[config.mk]
export PLATFORM = ihp-sg13g2
export DESIGN_NAME = m68k_bus_sequencer
export DESIGN_NICKNAME = d
export VERILOG_FILES = /design/src/rtl/m68k_bus_pkg.sv /design/src/rtl/m68k_bus_sequencer_timeout.sv /design/src/rtl/m68k_bus_sequencer.sv
export SDC_FILE = /design/constraint.sdc
export NUM_CORES = 1
export LEC_CHECK = 0
export ABC_AREA = 1
export BUFFER_PORTS_ARGS = -buffer_cell sg13g2_buf_2
export CELL_PAD_IN_SITES_DETAIL_PLACEMENT = 1
export CELL_PAD_IN_SITES_GLOBAL_PLACEMENT = 2
export CORE_ASPECT_RATIO = 1.25
export CORE_MARGIN = 30
export CORE_UTILIZATION = 30
export DETAILED_ROUTE_END_ITERATION = 10
export PLACE_DENSITY = 0.85
export SLEW_MARGIN = 20
export SYNTH_ARGS = -nofsm -noshare
export SYNTH_HDL_FRONTEND = slang
export SYNTH_HIERARCHICAL = 1
export SYNTH_SLANG_ARGS = --single-unit
[constraint.sdc]
create_clock -name clk -period 1.3 [get_ports clk]
set_input_delay 0.26 -clock clk [delete_from_list [all_inputs] [get_ports clk]]
set_output_delay 0.26 -clock clk [all_outputs]
set_load 0.05 [all_outputs]
[src/rtl/m68k_bus_pkg.sv]
// m68k_bus_pkg
// Shared definitions for the 68000 bus sequencer:
//   - bus_state_t        : sequencer state encoding
//   - LANES_*            : byte-lane codes ({upper, lower})
//   - TIMEOUT_CYCLES_DEF : default WAIT-state budget before a forced bus error
//   - lane_decode()      : maps the core's byte_ena onto active data strobes
package m68k_bus_pkg;

   typedef enum logic [2:0] {
      ST_IDLE    = 3'd0,
      ST_ADDR    = 3'd1,
      ST_STROBE  = 3'd2,
      ST_WDATA   = 3'd3,
      ST_WAIT    = 3'd4,
      ST_ACK     = 3'd5,
      ST_RELEASE = 3'd6
   } bus_state_t;

   localparam int         TIMEOUT_CYCLES_DEF = 64;

   localparam logic [1:0] LANES_NONE  = 2'b00;
   localparam logic [1:0] LANES_BOTH  = 2'b11;

   // The core signals a full word access with byte_ena = 00, so an empty
   // lane mask means both lanes.
   function automatic logic [1:0] lane_decode(input logic [1:0] be);
      logic [1:0] lanes;
      if (be == LANES_NONE) begin
         lanes = LANES_BOTH;
      end else begin
         lanes = be;
      end
      return lanes;
   endfunction

endpackage

[src/rtl/m68k_bus_sequencer_timeout.sv]
// bus_timeout
// Loadable down-counter that flags a hung bus cycle. Only instantiated when
// BUS_TIMEOUT_EN is defined.
//   clk, rst  : clock, synchronous active-high reset
//   load      : reload the counter with load_val (WAIT entry)
//   load_val  : reload value (cycle budget minus one)
//   en        : count enable (sequencer is in WAIT)
//   expire    : high during the last budgeted WAIT cycle
module bus_timeout #(
   parameter int WIDTH = 7
) (
   input  logic             clk,
   input  logic             rst,
   input  logic             load,
   input  logic [WIDTH-1:0] load_val,
   input  logic             en,
   output logic             expire
);

   logic [WIDTH-1:0] cnt_r;

   // Down-counter: reload on WAIT entry, count while waiting, park at zero.
   always_ff @(posedge clk) begin
      if (rst) begin
         cnt_r <= '0;
      end else if (load) begin
         cnt_r <= load_val;
      end else if (en && (cnt_r != '0)) begin
         cnt_r <= cnt_r - {{(WIDTH-1){1'b0}}, 1'b1};
      end else begin
         cnt_r <= cnt_r;
      end
   end

   assign expire = en && (cnt_r == '0);

endmodule

[src/rtl/m68k_bus_sequencer.sv]
// m68k_bus_sequencer
// Turns the j68 core's held rd_ena/wr_ena request into a 68000 asynchronous
// bus cycle (IDLE-ADDR-STROBE-[WDATA]-WAIT-ACK-RELEASE). Address, FC and R_Wn
// are set up one cycle before ASn; on writes data is driven one cycle before
// UDSn/LDSn. All bus and core outputs are registered.
// Optional feature: define BUS_TIMEOUT_EN to end a cycle with bus_err after
// TIMEOUT_CYCLES WAIT cycles without DTACKn/BERRn.
// Ports:
//   clk, rst              : clock, synchronous active-high reset
//   rd_ena, wr_ena        : core requests (write wins if both high)
//   byte_ena              : {upper, lower} lanes, 00 = word
//   address, wr_data, fc_in : request attributes, latched on acceptance
//   rd_data               : read data latched on DTACKn
//   data_ack, bus_err     : one-cycle completion / error pulses
//   addr, FC, R_Wn        : bus address [23:1], function code, direction
//   data_out, data_oe     : bus write data and its drive enable
//   data_in               : bus read data
//   ASn, UDSn, LDSn       : active-low strobes
//   DTACKn, BERRn         : active-low terminations, already synchronized
module m68k_bus_sequencer
   import m68k_bus_pkg::*;
#(
   parameter int TIMEOUT_CYCLES = TIMEOUT_CYCLES_DEF
) (
   input  logic        clk,
   input  logic        rst,
   input  logic        rd_ena,
   input  logic        wr_ena,
   input  logic [1:0]  byte_ena,
   input  logic [31:0] address,
   input  logic [15:0] wr_data,
   input  logic [2:0]  fc_in,
   output logic [15:0] rd_data,
   output logic        data_ack,
   output logic        bus_err,
   output logic [22:0] addr,
   output logic [15:0] data_out,
   output logic        data_oe,
   input  logic [15:0] data_in,
   output logic        ASn,
   output logic        UDSn,
   output logic        LDSn,
   output logic        R_Wn,
   output logic [2:0]  FC,
   input  logic        DTACKn,
   input  logic        BERRn
);

   bus_state_t  state_r, state_next_s;
   logic        err_r, err_next_s;
   logic        write_r;
   logic [1:0]  lanes_r;
   logic [22:0] addr_r;
   logic [2:0]  fc_r;
   logic [15:0] data_out_r;
   logic [15:0] rd_data_r;
   logic        as_n_r, uds_n_r, lds_n_r, r_wn_r, data_oe_r;
   logic        data_ack_r, bus_err_r;

   logic        accept_s, latch_rd_s, write_next_s, timeout_s;
   logic        as_n_next_s, ds_act_next_s, r_wn_next_s, data_oe_next_s;

   logic        unused_s;
   assign unused_s = ^{address[31:24], address[0]};

`ifdef BUS_TIMEOUT_EN
   localparam int TO_W = $clog2(TIMEOUT_CYCLES + 1);

   logic to_load_s;
   assign to_load_s = (state_next_s == ST_WAIT) && (state_r != ST_WAIT);

   bus_timeout #(.WIDTH(TO_W)) u_timeout (
      .clk      (clk),
      .rst      (rst),
      .load     (to_load_s),
      .load_val (TO_W'(TIMEOUT_CYCLES - 1)),
      .en       (state_r == ST_WAIT),
      .expire   (timeout_s)
   );
`else
   // Without the timeout the WAIT state is unbounded.
   logic [31:0] unused_to_s;
   assign unused_to_s = TIMEOUT_CYCLES;
   assign timeout_s   = 1'b0;
`endif

   // Next-state logic; BERRn beats DTACKn, and DTACKn beats the timeout.
   always_comb begin
      state_next_s = state_r;
      err_next_s   = err_r;
      accept_s     = 1'b0;
      latch_rd_s   = 1'b0;
      case (state_r)
         ST_IDLE: begin
            if (rd_ena || wr_ena) begin
               accept_s     = 1'b1;
               err_next_s   = 1'b0;
               state_next_s = ST_ADDR;
            end else begin
               state_next_s = ST_IDLE;
            end
         end
         ST_ADDR:   state_next_s = ST_STROBE;
         ST_STROBE: begin
            if (write_r) begin
               state_next_s = ST_WDATA;
            end else begin
               state_next_s = ST_WAIT;
            end
         end
         ST_WDATA:  state_next_s = ST_WAIT;
         ST_WAIT: begin
            if (!BERRn) begin
               err_next_s   = 1'b1;
               state_next_s = ST_ACK;
            end else if (!DTACKn) begin
               latch_rd_s   = !write_r;
               state_next_s = ST_ACK;
            end else if (timeout_s) begin
               err_next_s   = 1'b1;
               state_next_s = ST_ACK;
            end else begin
               state_next_s = ST_WAIT;
            end
         end
         ST_ACK:     state_next_s = ST_RELEASE;
         ST_RELEASE: state_next_s = ST_IDLE;
         default:    state_next_s = ST_IDLE;
      endcase
   end

   // Output decode from the next state, so the registered bus pins change
   // on the same edge the state does.
   always_comb begin
      write_next_s   = accept_s ? wr_ena : write_r;
      as_n_next_s    = 1'b1;
      ds_act_next_s  = 1'b0;
      r_wn_next_s    = 1'b1;
      data_oe_next_s = 1'b0;
      case (state_next_s)
         ST_ADDR: begin
            r_wn_next_s = !write_next_s;
         end
         ST_STROBE: begin
            as_n_next_s    = 1'b0;
            ds_act_next_s  = !write_next_s;
            r_wn_next_s    = !write_next_s;
            data_oe_next_s = write_next_s;
         end
         ST_WDATA, ST_WAIT: begin
            as_n_next_s    = 1'b0;
            ds_act_next_s  = 1'b1;
            r_wn_next_s    = !write_next_s;
            data_oe_next_s = write_next_s;
         end
         ST_ACK: begin
            // Strobes are up; data stays driven one more cycle for hold.
            r_wn_next_s    = !write_next_s;
            data_oe_next_s = write_next_s;
         end
         default: begin
            as_n_next_s    = 1'b1;
            ds_act_next_s  = 1'b0;
            r_wn_next_s    = 1'b1;
            data_oe_next_s = 1'b0;
         end
      endcase
   end

   // State, request latches and registered outputs.
   always_ff @(posedge clk) begin
      if (rst) begin
         state_r    <= ST_IDLE;
         err_r      <= 1'b0;
         write_r    <= 1'b0;
         lanes_r    <= LANES_NONE;
         addr_r     <= 23'd0;
         fc_r       <= 3'd0;
         data_out_r <= 16'd0;
         rd_data_r  <= 16'd0;
         as_n_r     <= 1'b1;
         uds_n_r    <= 1'b1;
         lds_n_r    <= 1'b1;
         r_wn_r     <= 1'b1;
         data_oe_r  <= 1'b0;
         data_ack_r <= 1'b0;
         bus_err_r  <= 1'b0;
      end else begin
         state_r <= state_next_s;
         err_r   <= err_next_s;
         if (accept_s) begin
            write_r    <= wr_ena;
            lanes_r    <= lane_decode(byte_ena);
            addr_r     <= address[23:1];
            fc_r       <= fc_in;
            data_out_r <= wr_data;
         end
         if (latch_rd_s) begin
            rd_data_r <= data_in;
         end
         as_n_r     <= as_n_next_s;
         uds_n_r    <= !(ds_act_next_s && lanes_r[1]);
         lds_n_r    <= !(ds_act_next_s && lanes_r[0]);
         r_wn_r     <= r_wn_next_s;
         data_oe_r  <= data_oe_next_s;
         data_ack_r <= (state_next_s == ST_ACK) && !err_next_s;
         bus_err_r  <= (state_next_s == ST_ACK) && err_next_s;
      end
   end

   assign rd_data  = rd_data_r;
   assign data_ack = data_ack_r;
   assign bus_err  = bus_err_r;
   assign addr     = addr_r;
   assign FC       = fc_r;
   assign data_out = data_out_r;
   assign data_oe  = data_oe_r;
   assign ASn      = as_n_r;
   assign UDSn     = uds_n_r;
   assign LDSn     = lds_n_r;
   assign R_Wn     = r_wn_r;

endmodule

[ihp-sg13g2_excerpts/config.mk]
# Some lines of ihp-sg13g2/config.mk
# A value set with ?= is a default, which the design's own settings replace.
export DONT_USE_CELLS += \
sg13g2_lgcp_1 \
sg13g2_sighold \
sg13g2_slgcp_1 \
sg13g2_dfrbp_2
export IO_PLACER_V ?= Metal2
export IO_PLACER_H ?= Metal3
export MIN_ROUTING_LAYER    ?= Metal2
export MAX_ROUTING_LAYER    ?= Metal5
[ihp-sg13g2_excerpts/tech.lef]
# Some lines of ihp-sg13g2/lef/sg13g2_tech.lef
LAYER Metal1
  TYPE ROUTING ;
  DIRECTION HORIZONTAL ;
  PITCH 0.42 ;
  WIDTH 0.16 ;
END Metal1
LAYER Metal2
  TYPE ROUTING ;
  DIRECTION VERTICAL ;
  PITCH 0.48 ;
  WIDTH 0.20 ;
END Metal2
LAYER Metal3
  TYPE ROUTING ;
  DIRECTION HORIZONTAL ;
  PITCH 0.42 ;
  WIDTH 0.20 ;
END Metal3
LAYER Metal4
  TYPE ROUTING ;
  DIRECTION VERTICAL ;
  PITCH 0.48 ;
  WIDTH 0.20 ;
END Metal4
LAYER Metal5
  TYPE ROUTING ;
  DIRECTION HORIZONTAL ;
  PITCH 0.42 ;
  WIDTH 0.20 ;
END Metal5
# Some lines of ihp-sg13g2/lef/sg13g2_stdcell.lef
SITE CoreSite
  CLASS CORE ;
  SIZE 0.48 BY 3.78 ;
END CoreSite
[ihp-sg13g2_excerpts/setRC.tcl]
# Some lines of ihp-sg13g2/setRC.tcl
# Resistance in kohm and capacitance in pF, per um of wire. Final timing uses extracted values instead.
set_layer_rc -layer Metal2 -resistance 2.53519E-03 -capacitance 1.69121E-04
set_layer_rc -layer Metal3 -resistance 1.54329E-03 -capacitance 1.82832E-04
set_layer_rc -layer Metal4 -resistance 6.31424E-04 -capacitance 1.66454E-04
set_layer_rc -layer Metal5 -resistance 6.84051E-04 -capacitance 8.57431E-05
set_wire_rc -signal -resistance 2.07259E-03 -capacitance 1.73072E-04
set_wire_rc -clock -resistance 2.48603E-03 -capacitance 1.44812E-04
[ihp-sg13g2_excerpts/cells.lib]
/* An excerpt, not the whole library; the values are those that the flow read. Cells: for some kinds
   of gate, the type with the most instances after synthesis of the first run. Some cells of the
   worst setup path after synthesis of the first run are included. Some of that path's arcs have
   their delay table, in full. The other tables are samples, cut to their first index points. Other
   cells, attributes and tables are omitted. */
/* ihp-sg13g2/lib/sg13g2_stdcell_typ_1p20V_25C.lib */
library (sg13g2_stdcell_typ_1p20V_25C) {
  delay_model : table_lookup;
  capacitive_load_unit (1,pf);
  leakage_power_unit : "1pW";
  time_unit : "1ns";
  voltage_unit : "1V";
  nom_temperature : 25;
  nom_voltage : 1.2;
  operating_conditions (sg13g2_stdcell_typ_1p20V_25C) {
    process : 1;
    temperature : 25;
    voltage : 1.2;
  }
  power_lut_template (POWER_7x7ds1) {
    variable_1 : input_transition_time;
    variable_2 : total_output_net_capacitance;
  }
  lu_table_template (TIMING_DELAY_7x7ds1) {
    variable_1 : input_net_transition;
    variable_2 : total_output_net_capacitance;
  }
  power_lut_template (passive_POWER_7x1ds1) {
    variable_1 : input_transition_time;
  }
  cell (sg13g2_dfrbpq_1) {
    area : 48.9888;
    cell_leakage_power : 510.516;
    pin (Q) {
      direction : "output";
      function : "IQ";
    }
    pin (CLK) {
      direction : "input";
      capacitance : 0.00276968;
      internal_power () {
        rise_power (passive_POWER_7x1ds1) {
          index_1 ("0.0186, 0.0966, 0.174");
          values ( \
            "0.0110468, 0.0106605, 0.0106869" \
          );
        }
      }
    }
    pin (D) {
      direction : "input";
      capacitance : 0.00141962;
    }
    pin (RESET_B) {
      direction : "input";
      capacitance : 0.00508666;
    }
    ff (IQ,IQN) {
      clear : "RESET_B'";
      clocked_on : "CLK";
      next_state : "D";
    }
  }
  cell (sg13g2_inv_1) {
    area : 5.4432;
    cell_leakage_power : 63.0032;
    pin (Y) {
      direction : "output";
      function : "!(A)";
    }
    pin (A) {
      direction : "input";
      capacitance : 0.00286745;
    }
  }
  cell (sg13g2_inv_2) {
    area : 7.2576;
    pin (Y) {
      direction : "output";
      function : "!(A)";
      timing () {
        related_pin : "A";
        timing_sense : negative_unate;
        timing_type : combinational;
        cell_fall (TIMING_DELAY_7x7ds1) {
          index_1 ("0.0186, 0.0966, 0.174, 0.3294, 0.6408, 1.263, 2.5074");
          index_2 ("0.001, 0.0468, 0.078, 0.1296, 0.216, 0.36, 0.6");
          values ( \
            "0.0173028, 0.0716669, 0.106156, 0.163123, 0.258475, 0.417396, 0.68226", \
            "0.0342181, 0.117249, 0.15504, 0.213225, 0.308645, 0.46743, 0.732307", \
            "0.0429622, 0.15119, 0.195612, 0.259395, 0.357625, 0.516723, 0.781222", \
            "0.0539328, 0.201876, 0.259013, 0.336465, 0.4471, 0.613105, 0.878538", \
            "0.0687964, 0.27678, 0.354385, 0.456963, 0.594909, 0.787725, 1.07158", \
            "0.0883517, 0.380479, 0.491683, 0.632519, 0.819937, 1.06572, 1.40555", \
            "0.113438, 0.515765, 0.676644, 0.88139, 1.14059, 1.48104, 1.92428" \
          );
        }
      }
    }
    pin (A) {
      direction : "input";
      capacitance : 0.00567488;
    }
  }
  cell (sg13g2_nand2_2) {
    area : 10.8864;
    pin (Y) {
      direction : "output";
      function : "!(A*B)";
      timing () {
        related_pin : "A";
        timing_sense : negative_unate;
        timing_type : combinational;
        cell_fall (TIMING_DELAY_7x7ds1) {
          index_1 ("0.0186, 0.0966, 0.174, 0.3294, 0.6408, 1.263, 2.5074");
          index_2 ("0.001, 0.0468, 0.078, 0.1296, 0.216, 0.36, 0.6");
          values ( \
            "0.027759, 0.128487, 0.194985, 0.3049, 0.488909, 0.795165, 1.30555", \
            "0.0486642, 0.169885, 0.237191, 0.347275, 0.531201, 0.837848, 1.34838", \
            "0.0604594, 0.205843, 0.277278, 0.388975, 0.572965, 0.879277, 1.39052", \
            "0.0763355, 0.262417, 0.345925, 0.467489, 0.655471, 0.962134, 1.4726", \
            "0.099341, 0.346731, 0.452737, 0.598365, 0.809961, 1.12933, 1.64114", \
            "0.131764, 0.467953, 0.607116, 0.796369, 1.05556, 1.42464, 1.97195", \
            "0.178595, 0.631576, 0.82412, 1.07624, 1.41814, 1.88283, 2.53313" \
          );
        }
      }
    }
    pin (A) {
      direction : "input";
      capacitance : 0.00559162;
    }
    pin (B) {
      direction : "input";
      capacitance : 0.00571313;
    }
  }
  cell (sg13g2_o21ai_1) {
    area : 9.072;
    cell_leakage_power : 126.64;
    pin (Y) {
      direction : "output";
      function : "!((A1+A2)*B1)";
      internal_power () {
        related_pin : "B1";
        rise_power (POWER_7x7ds1) {
          index_1 ("0.0186, 0.0966");
          index_2 ("0.001, 0.0234");
          values ( \
            "0.00172614, 0.00224959", \
            "0.00156982, 0.00200902" \
          );
        }
      }
    }
    pin (A1) {
      direction : "input";
      capacitance : 0.00337155;
    }
    pin (A2) {
      direction : "input";
      capacitance : 0.0033406;
    }
    pin (B1) {
      direction : "input";
      capacitance : 0.00320963;
    }
  }
}
Yosys cells after proc, flatten, opt, wreduce, memory -nomap -nowiden

Cells that the tools add are included.

Add/subtract/negate cells: 0
Multipliers: 0
Div/mod/pow operators: 0
$lt $le $gt $ge: 0
Equality and inequality tests: 10
Shift-type cells: 0
Muxes and demuxes: 17
Bitwise operators: 2
Reductions and logical operators: 18

Operators by type and width:

| operator           | number |
|---|---|
| $pmux 3 s6         | 1 |
| $eq 3x2->1 const B | 4 |
| $eq 3x3->1 const B | 4 |
| $mux 1             | 12 |
| $eq 3x1->1 const B | 2 |
| $reduce_or 2->1    | 3 |
| $logic_not 1->1    | 5 |
| $reduce_or 5->1    | 1 |
| $logic_and 1x1->1  | 4 |
| $pmux 1 s2         | 2 |
| $reduce_or 4->1    | 1 |
| $logic_not 3->1    | 1 |
| $mux 3             | 1 |
| $reduce_or 3->1    | 1 |
| $logic_not 2->1    | 1 |
| $mux 2             | 1 |
| $not 1->1          | 2 |
| $logic_or 1x1->1   | 1 |

Register bits after elaboration: 72
Latch bits: 0
Bits in writable memories: 0
Memory bits (read-only): 0
Input port bits: 75
Output and inout port bits: 65
Word-level logic and storage cells: 62
Memories kept: 0

Depth between registers and ports, before layout

Gate-level depths: netlist of the first run.

Depth after elaboration: 8
Depth in mapped cells: 9
Depth with buffers taken out: 9

Worst setup path after synthesis of the first run

No wires, ideal clock.

Path kind: reg-to-reg
Start: register state_r[1]
End: register rd_data_r[6], in the netlist rd_data[6]
Library setup time: 0.123 ns
Arrival time: 0.923 ns
Required time: 1.177 ns
Slack: 0.254 ns
Stages on the path, launching flop included: 9
Path buffers: 1
Period minus slack after synthesis: 1.046 ns
Cell sequence: dfrbpq_1 inv_4 nand2_2 nor2_2 inv_2 nor4_2 buf_8 o21ai_1 a21oi_2

Longest elaborated chain between the ends: 2

RTL lines:

| item                     | line                      | RTL |
|---|---|---|
| start: declaration       | m68k_bus_sequencer.sv:49  | `bus_state_t state_r, state_next_s;` |
| start signal: assignment | m68k_bus_sequencer.sv:189 | `state_r <= state_next_s;` |
| $eq 3x3->1               | m68k_bus_sequencer.sv:93  | `case (state_r)` |
| $mux 1                   | m68k_bus_sequencer.sv:93  |  |
| end signal: assignment   | m68k_bus_sequencer.sv:199 | `rd_data_r <= data_in;` |
| end: declaration         | m68k_bus_sequencer.sv:56  | `logic [15:0] rd_data_r;` |

No other way between the ends.
A chain may end at the register's enable or synchronous reset.

Worst setup path in the final report of the first run

Start: register state_r[2]
End: register rd_data_r[0], in the netlist rd_data[0]

Same word-level chain as after synthesis.

Cells and area after synthesis of the first run, for the excerpt's cell types

Cells by type:

| library cell                  | number | area of all instances (µm²) |
|---|---|---|
| dfrbpq_1                      | 72     | 3527.2 |
| inv_1                         | 68     | 370.1 |
| o21ai_1                       | 62     | 562.5 |
| nand2_2                       | 1      | 10.9 |
| inv_2                         | 1      | 7.3 |
| types not in the excerpt (16) | 119    | 1137.6 |
| total                         | 323    | 5615.6 |

Cell delays on the worst setup path before layout of the first run

No wires, ideal clock.

Path kind: reg-to-reg
Launch clock arrival: 0.0000 ns

Arcs:

| library cell | timing arc | transitions | input slew (ns) | output load (pF) | arc delay (ns) | output arrival (ns) |
|---|---|---|---|---|---|---|
| dfrbpq_1     | CLK->Q     | rise->fall  | 0.0000          | 0.0139           | 0.1768         | 0.1768 |
| inv_4        | A->Y       | fall->rise  | 0.0514          | 0.0116           | 0.0318         | 0.2086 |
| nand2_2      | A->Y       | rise->fall  | 0.0254          | 0.0085           | 0.0463         | 0.2549 |
| nor2_2       | B->Y       | fall->rise  | 0.0423          | 0.0091           | 0.0634         | 0.3183 |
| inv_2        | A->Y       | rise->fall  | 0.0590          | 0.0139           | 0.0456         | 0.3639 |
| nor4_2       | D->Y       | fall->rise  | 0.0340          | 0.0332           | 0.2623         | 0.6262 |
| buf_8        | A->X       | rise->rise  | 0.3337          | 0.0353           | 0.1694         | 0.7956 |
| o21ai_1      | A2->Y      | rise->fall  | 0.0447          | 0.0055           | 0.0668         | 0.8624 |
| a21oi_2      | B1->Y      | fall->rise  | 0.0754          | 0.0014           | 0.0603         | 0.9227 |

Arrival time: 0.9227 ns
Required time: 1.1772 ns
Slack: 0.2544 ns

==> results of run 1 <==
-- state kept, by name, indices dropped and copies added, names as in the netlist --
| signal | count |
|---|---|
| data_out | 16 |
| UDSn | 1 |
| err_r | 1 |
| state_r | 3 |
| data_oe | 1 |
| ASn | 1 |
| data_ack | 1 |
| addr | 23 |
| FC | 3 |
| R_Wn | 1 |
| lanes_r | 2 |
| write_r | 1 |
| LDSn | 1 |
| rd_data | 16 |
| bus_err | 1 |
-- per-stage QoR --
step / total power [W] / setup WS [ns]
floorplan: 0.00412 / 0.254
global placement: 0.00454 / 0.146
detailed placement: 0.00457 / 0.119
CTS: 0.00725 / 0.111
global route: 0.00743 / 0.0141
finish: 0.00717 / 0.114
-- layout make-up --
type                    count  share of cell area (%)
clock inverters             8                   0.526
clock buffers              17                    9.05
inverters                  70                    4.69
flip-flops and latches     72                    42.6
tie cells                  72                    6.31
multi-input cells         161                    17.8
repair buffers            175                    19.1
-- cell usage in the layout, fill, tap and decap left out --
master / n
sg13g2_a21oi_1: 59
sg13g2_dfrbpq_1: 72
sg13g2_nand2_2: 1
sg13g2_nor2_2: 2
sg13g2_nor4_2: 1
sg13g2_nand2_1: 8
sg13g2_inv_1: 76
sg13g2_a21oi_2: 5
sg13g2_inv_2: 1
sg13g2_nand3_1: 7
sg13g2_buf_8: 5
sg13g2_o21ai_1: 62
sg13g2_tiehi: 72
sg13g2_buf_2: 135
sg13g2_nor2_1: 10
sg13g2_nor2b_1: 2
sg13g2_nor3_1: 3
sg13g2_buf_1: 36
sg13g2_nand2b_1: 1
sg13g2_buf_16: 16
sg13g2_inv_4: 1
-- worst paths after layout --
kind	cells past startpoint	end	slack (ns)	from
worst max-delay path	8	rd_data[0]	0.11	state_r[2]
worst min-delay path	3	addr[22]	0.13	address[23]
worst max register to register	8	rd_data[0]	0.11	state_r[2]
worst min register to register	1	UDSn	0.28	lanes_r[1]
-- repair_timing --
action,CTS,global route
endpoints found under the setup margin,0,4
setup buffers,0,1
hold endpoints to repair,0,0
gates resized for setup,0,1
-- report_power, final --
group,total [W],internal (W),switching [W]
combinational,0.00113,0.000343,0.000785
clock,0.00263,0.00186,0.000775
sequential,0.00341,0.00332,0.0000872
-- critical path, stage by stage, from the launching register on --
cell,delay (ns)
sg13g2_dfrbpq_1,0.21
sg13g2_nand2_2,0.08
sg13g2_nor2_2,0.08
sg13g2_inv_2,0.06
sg13g2_nor4_2,0.18
sg13g2_buf_8,0.14
sg13g2_buf_2,0.12
sg13g2_o21ai_1,0.09
sg13g2_a21oi_1,0.08
-- cells by family after synthesis --
logic type | after synthesis | share of synthesized area (%)
simple gates | 35 | 5.40
flops | 72 | 62.8
buf+inv | 89 | 10.8
compound gates | 126 | 20.8
other cells | 1 | 0.129
-- layer usage --
layer,GRT usage (%),wire [um]
Metal5,0,0
Metal4,0,270
Metal3,7.15,5650
Metal2,15.2,9250
==> metrics.md, run 1 <==
| Metric | Value |
|---|---|
| Run status | `finished with violations` |
| Violations in the final reports | `max-fanout violations` |
| Global Route Usage Sum | `5.34%` |
| Kind of launch point of the worst setup path | `flip-flop` |
| # IOs | `140` |
| Clock H-tree levels | `4` |
| Layout cell share with drive strength beyond 1 | `29.0%` |
| Setup violation total in the final timing report | `0` |
| End-of-flow core utilization | `44.9%` |
| Crit-path max FO | `8` |
| HPWL after detailed placement | `12,800 um` |
| Final hold viol count | `0` |
| Cell variety after synth | `21` |
| Most instantiated cells after synthesis | `72 x sg13g2_dfrbpq_1, 68 x sg13g2_inv_1, 62 x sg13g2_o21ai_1` |
| Number of sinks driven by the clock tree | `72` |
| Max-fanout violation count | `1` |
| Dominant cell type by area after synthesis | `sg13g2_dfrbpq_1` |
| Mapped Cells | `323` |
| Final total negative setup slack | `0 ns` |
| Peak clock frequency supported by timing | `0.843 GHz` |
| Ranking of synthesized cells by area | `sg13g2_dfrbpq_1 63%, sg13g2_o21ai_1 10%, sg13g2_a21oi_1 9.5%, sg13g2_inv_1 6.6%, sg13g2_a21oi_2 1.3%` |
| Antenna violation net count after detailed routing | `0` |
| Final period demand of the worst path | `1.19 ns` |
| Main flop type after synthesis | `sg13g2_dfrbpq_1` |
| Post-DR vias/cell | `4.83` |
| Number of DRC markers in iteration 0 | `102` |
| Sequential share of the synthesized area | `62.8%` |
| Post-Route Hold Slack | `0.131 ns` |
| Crit Path Category | `flip-flop to flip-flop` |
| Layout overhead on the synthesized area | `47.5%` |
| Final number of max-transition violations | `0` |
| Clock tree from TritonCTS | `built` |
| Worst setup EP type | `flip-flop` |
| Pin slew with the least headroom to its limit | `0.217 ns` |
| Power Dens Cells | `865 nW/um2` |
| Placer Congestion | `0.540` |
| Starting density of the core | `30.5%` |
| Worst slew margin relative to its limit | `91.3%` |
| Wire length after detailed routing | `15,200 um` |
| Number of buffers inserted for hold repair after clock tree synthesis | `0` |
| Chip height | `213 um` |
| Total non-filler cell area in the finished layout | `8280 um2` |
| Floorplan die area | `38,800 um2` |
| Pin count of the biggest net entering global routing | `17` |
| Overall die width | `182 um` |
| Area of placed instances | `7480 um2` |
| Mapped cell area | `5620 um2` |
| Root buffer cell | `sg13g2_buf_8` |
| FF+latch count, synth | `72` |
| Data required time of the critical path | `1.46 ns` |
| Maximum buffer depth of the clock tree | `2` |
| Setup repair after global routing missed its margin | `no` |
| Routed WL per cell | `26.4 um` |
| Taps Inserted | `0` |
| Share of the clock period used by the worst path | `91.2%` |
| Final cell count without fillers | `575` |
| Ant. Diodes | `0` |
| Number of clock buffers inserted by TritonCTS | `17` |
| First-pass detailed-route iteration total | `4` |
| Clock edge transition at the registers on the reported setup and hold paths | `0.03 ns` |
| Placeable core region | `18,400 um2` |
| Number of instances in the placed design | `549` |
| Portion of synthesized cell area occupied by the leading cell type | `62.8%` |
| Source-to-sink clock delay at the later pin of the worst-skew pair | `0.30 ns` |
| Number of global-route vias before repair | `2,931` |
| Min-delay worst type | `primary input to flip-flop` |
| Number of antenna violations at the first check in global routing | `0` |
| Maximum ir drop on the vdd rail | `8.25 mV` |
| IO buf count | `130` |
| Number of fill cells in the layout | `1,292` |
| Number of warning messages in the yosys log | `3` |
| LEAKAGE | `636 nW` |
| Total area of multi-input combinational cells | `1470 um2` |
| DRC violation count after routing | `0` |
| Overflow after GRT | `0` |
| Fin nets | `644` |
| Number of standard-cell rows in the floorplan | `40` |
| Clock tree skew after final layout | `0.00681 ns` |
| Register cell area after layout | `3530 um2` |
| Avg Synthesized Cell Area | `17.4 um2` |
| Max-Cap Viols | `0` |
| Most frequently used cell type in the post-synthesis netlist | `sg13g2_dfrbpq_1` |
| First-pass GRT wire length | `22,100 um` |
| Via Count | `2,780` |
| Data arrival time of the worst path | `1.35 ns` |
Power figures use the tool's default switching activity.
==> inputs of run 2 (changes only) <==
Settings changed: PLACE_DENSITY 0.85 to not set, PLACE_DENSITY_LB_ADDON set to 0.1.
==> metrics.md, run 2 (synthesis gave the netlist of run 1 again) <==
| Metric | Value |
|---|---|
| Number of antenna violations at the first check in global routing | `0 (unchanged)` |
| Number of standard-cell rows in the floorplan | `40 (unchanged)` |
| Launching instance or port of the critical path | `state_r[0]` |
| Leading cell types in the layout, fill and taps excluded | `142 x sg13g2_buf_2, 76 x sg13g2_inv_1, 72 x sg13g2_dfrbpq_1, 72 x sg13g2_tiehi, 62 x sg13g2_o21ai_1` |
| Hold path startpoint | `wr_data[13]` |
| Clock tree from TritonCTS | `built` |
| Routed WL per cell | `25.6 um (-2.8%)` |
| Clock tree skew after final layout | `0.00324 ns (-0.00357 ns)` |
| End-of-flow core utilization | `44.6% (-0.33 points)` |
| Cell repeated most along the worst path | `sg13g2_buf_2` |
| First-pass detailed-route iteration total | `4 (unchanged)` |
| Worst setup EP type | `flip-flop` |
| Ordered list of cells on the worst path | `nor2_1 > nand2_1 > nor2_2 > buf_8 > buf_2 > buf_2 > o21ai_1 > a21oi_1` |
| Sequential fraction of design power | `47.7% (+0.2 points)` |
| Layout overhead on the synthesized area | `46.4%` |
| Number of buffers inserted for hold repair after clock tree synthesis | `0 (unchanged)` |
| First-pass GRT wire length | `21,200 um (-4.1%)` |
| Final number of max-transition violations | `0 (unchanged)` |
| Setup repair after global routing missed its margin | `no` |
| Chip height | `213 um (unchanged)` |
| LEAKAGE | `639 nW (+0.47%)` |
| Power Dens Cells | `868 nW/um2 (+0.31%)` |
| Setup violation total in the final timing report | `0 (unchanged)` |
| Starting density of the core | `30.5% (unchanged)` |
| Root buffer cell | `sg13g2_buf_8` |
| Worst slew margin relative to its limit | `93.2% (+1.9 points)` |
| # IOs | `140 (unchanged)` |
| Stage delay of the slowest cell on the critical path | `0.21 ns (about the same)` |
| Number of global-route vias before repair | `2,943 (+0.41%)` |
| Destination of the worst hold path | `data_out[13]` |
| Clock edge transition at the registers on the reported setup and hold paths | `0.03 ns (about the same)` |
| Data arrival time of the worst path | `1.33 ns (-0.02 ns)` |
| Final cell count without fillers | `567 (-1.4%)` |
| Max FFs per register | `23 (unchanged)` |
| Reg-to-Reg Start | `state_r[0]` |
| Via Count | `2,627 (-5.5%)` |
| Kind of launch point of the worst setup path | `flip-flop` |
| Final total negative setup slack | `0 ns (unchanged)` |
| Overflow after GRT | `0 (unchanged)` |
| Placer Congestion | `0.558 (+3.4%)` |
| HPWL after detailed placement | `12,100 um (-5.2%)` |
| Comb pwr share | `15.5% (-0.2 points)` |
| Most common cell after layout, fill and taps aside | `sg13g2_buf_2` |
| Post-cts resize count | `0 (unchanged)` |
| IO buf count | `130 (unchanged)` |
| Taps Inserted | `0 (unchanged)` |
| Overall die width | `182 um (unchanged)` |
| Fin nets | `636 (-1.2%)` |
| Wire length after detailed routing | `14,500 um (-4.1%)` |
| Final hold viol count | `0 (unchanged)` |
| Register cell area after layout | `3530 um2 (unchanged)` |
| Crit Path Category | `flip-flop to flip-flop` |
| Proportion of power drawn by the clock network | `36.7% (about the same)` |
| Post-DR vias/cell | `4.63 (-4.2%)` |
| Share of the clock period used by the worst path | `89.5% (-1.8 points)` |
| Ant. Diodes | `0 (unchanged)` |
| Placeable core region | `18,400 um2 (unchanged)` |
| Switching share of power | `22.7% (-0.24 points)` |
| Maximum buffer depth of the clock tree | `2 (unchanged)` |
| Worst reg2reg path endpoint | `addr[22]` |
| DRC violation count after routing | `0 (unchanged)` |
| Data required time of the critical path | `1.47 ns (about the same)` |
| Switching pwr | `0.00162 W (-1.5%)` |
| Final period demand of the worst path | `1.16 ns (-0.0232 ns)` |
| Number of clock buffers inserted by TritonCTS | `17 (unchanged)` |
| Source-to-sink clock delay at the later pin of the worst-skew pair | `0.29 ns (about the same)` |
| Reg2reg setup slack | `0.14 ns (+0.02 ns)` |
| Post-Route Hold Slack | `0.127 ns (-0.00306 ns)` |
| Number of DRC markers in iteration 0 | `88 (-14%)` |
| Max-fanout violation count | `1 (unchanged)` |
| Cell with the biggest individual delay on the critical path | `sg13g2_dfrbpq_1` |
| Antenna violation net count after detailed routing | `0 (unchanged)` |
| Violations in the final reports | `max-fanout violations` |
| Layout cell share with drive strength beyond 1 | `30.5% (+1.5 points)` |
| Maximum ir drop on the vdd rail | `11.7 mV (+42%)` |
| Global Route Usage Sum | `5.16% (-0.18 points)` |
| Pin count of the biggest net entering global routing | `17 (unchanged)` |
| Peak clock frequency supported by timing | `0.860 GHz (+2.0%)` |
| Crit-path max FO | `8 (unchanged)` |
| Floorplan die area | `38,800 um2 (unchanged)` |
| Cell depth of the worst hold path | `3 (unchanged)` |
| Number of sinks driven by the clock tree | `72 (unchanged)` |
| Number of instances in the placed design | `542 (-1.3%)` |
| Pin slew with the least headroom to its limit | `0.171 ns (-0.0466 ns)` |
| Post-layout worst setup margin | `0.137 ns (+0.0232 ns)` |
| R2r worst-path depth | `8 (unchanged)` |
| Pre-CTS setup slack | `0.112 ns (-0.00773 ns)` |
| Total area of multi-input combinational cells | `1470 um2 (unchanged)` |
| Number of fill cells in the layout | `1,312 (+1.5%)` |
| Run status | `finished with violations` |
| Clock H-tree levels | `4 (unchanged)` |
| Min-delay worst type | `primary input to flip-flop` |
| Internal Dissipation | `0.00551 W (-0.14%)` |
| Post-CTS Setup Repair Bufs | `0 (unchanged)` |
| Max-Cap Viols | `0 (unchanged)` |
-- run 2: cell types whose count changed in the layout (fill, tap and decap cells not counted) --
cell / delta
sg13g2_buf_8: -1
sg13g2_buf_2: +7
sg13g2_buf_1: -14
-- run 2: final cells by class --
cell class              instances  share of cell area [%]
clock buffers                  17                    9.11
clock inverters                 8                   0.530
repair buffers                167                    18.5
multi-input cells             161                    17.9
inverters                      70                    4.72
flip-flops and latches         72                    42.9
tie cells                      72                    6.35
-- run 2: routing by layer --
metal	routed length (um)	track usage (%)
Metal3	6370	8.23
Metal4	43	0
Metal5	7	0
Metal2	8120	13.0
-- run 2: metrics by stage --
step / instance area [um2] / power (W)
2_1_floorplan: 6130 / 0.00412
4_1_cts: 8220 / 0.00723
3_5_place_dp: 7430 / 0.00456
6_report: 8220 / 0.00714
3_3_place_gp: 7430 / 0.00454
5_1_grt: 8220 / 0.00740
-- run 2: worst max path at each step --
| stage | endpoint | slack, ns | depth (start not counted) |
|---|---|---|---|
| global placement | data_out[15] | 0.14 | 8 |
| floorplan | rd_data[6] | 0.25 | 8 |
| finish | addr[22] | 0.14 | 8 |
| CTS | addr[22] | 0.11 | 8 |
| global route | data_out[15] | 0.003 | 8 |
| detailed placement | addr[22] | 0.11 | 8 |
-- run 2: worst max-delay path, delay by kind of cell (launching register included) --
family / cells / cell delay [ns]
compound gates: 2 / 0.14
buf+inv: 3 / 0.40
flops: 1 / 0.21
simple gates: 3 / 0.28
-- run 2: power groups by stage --
stage          Combinational [W]  Clock, W  Sequential (W)
2_1_floorplan           0.000325         0         0.00380
3_3_place_gp             0.00111         0         0.00342
3_5_place_dp             0.00112         0         0.00343
4_1_cts                  0.00113   0.00269         0.00341
5_1_grt                  0.00121   0.00277         0.00343
6_report                 0.00111   0.00262         0.00340
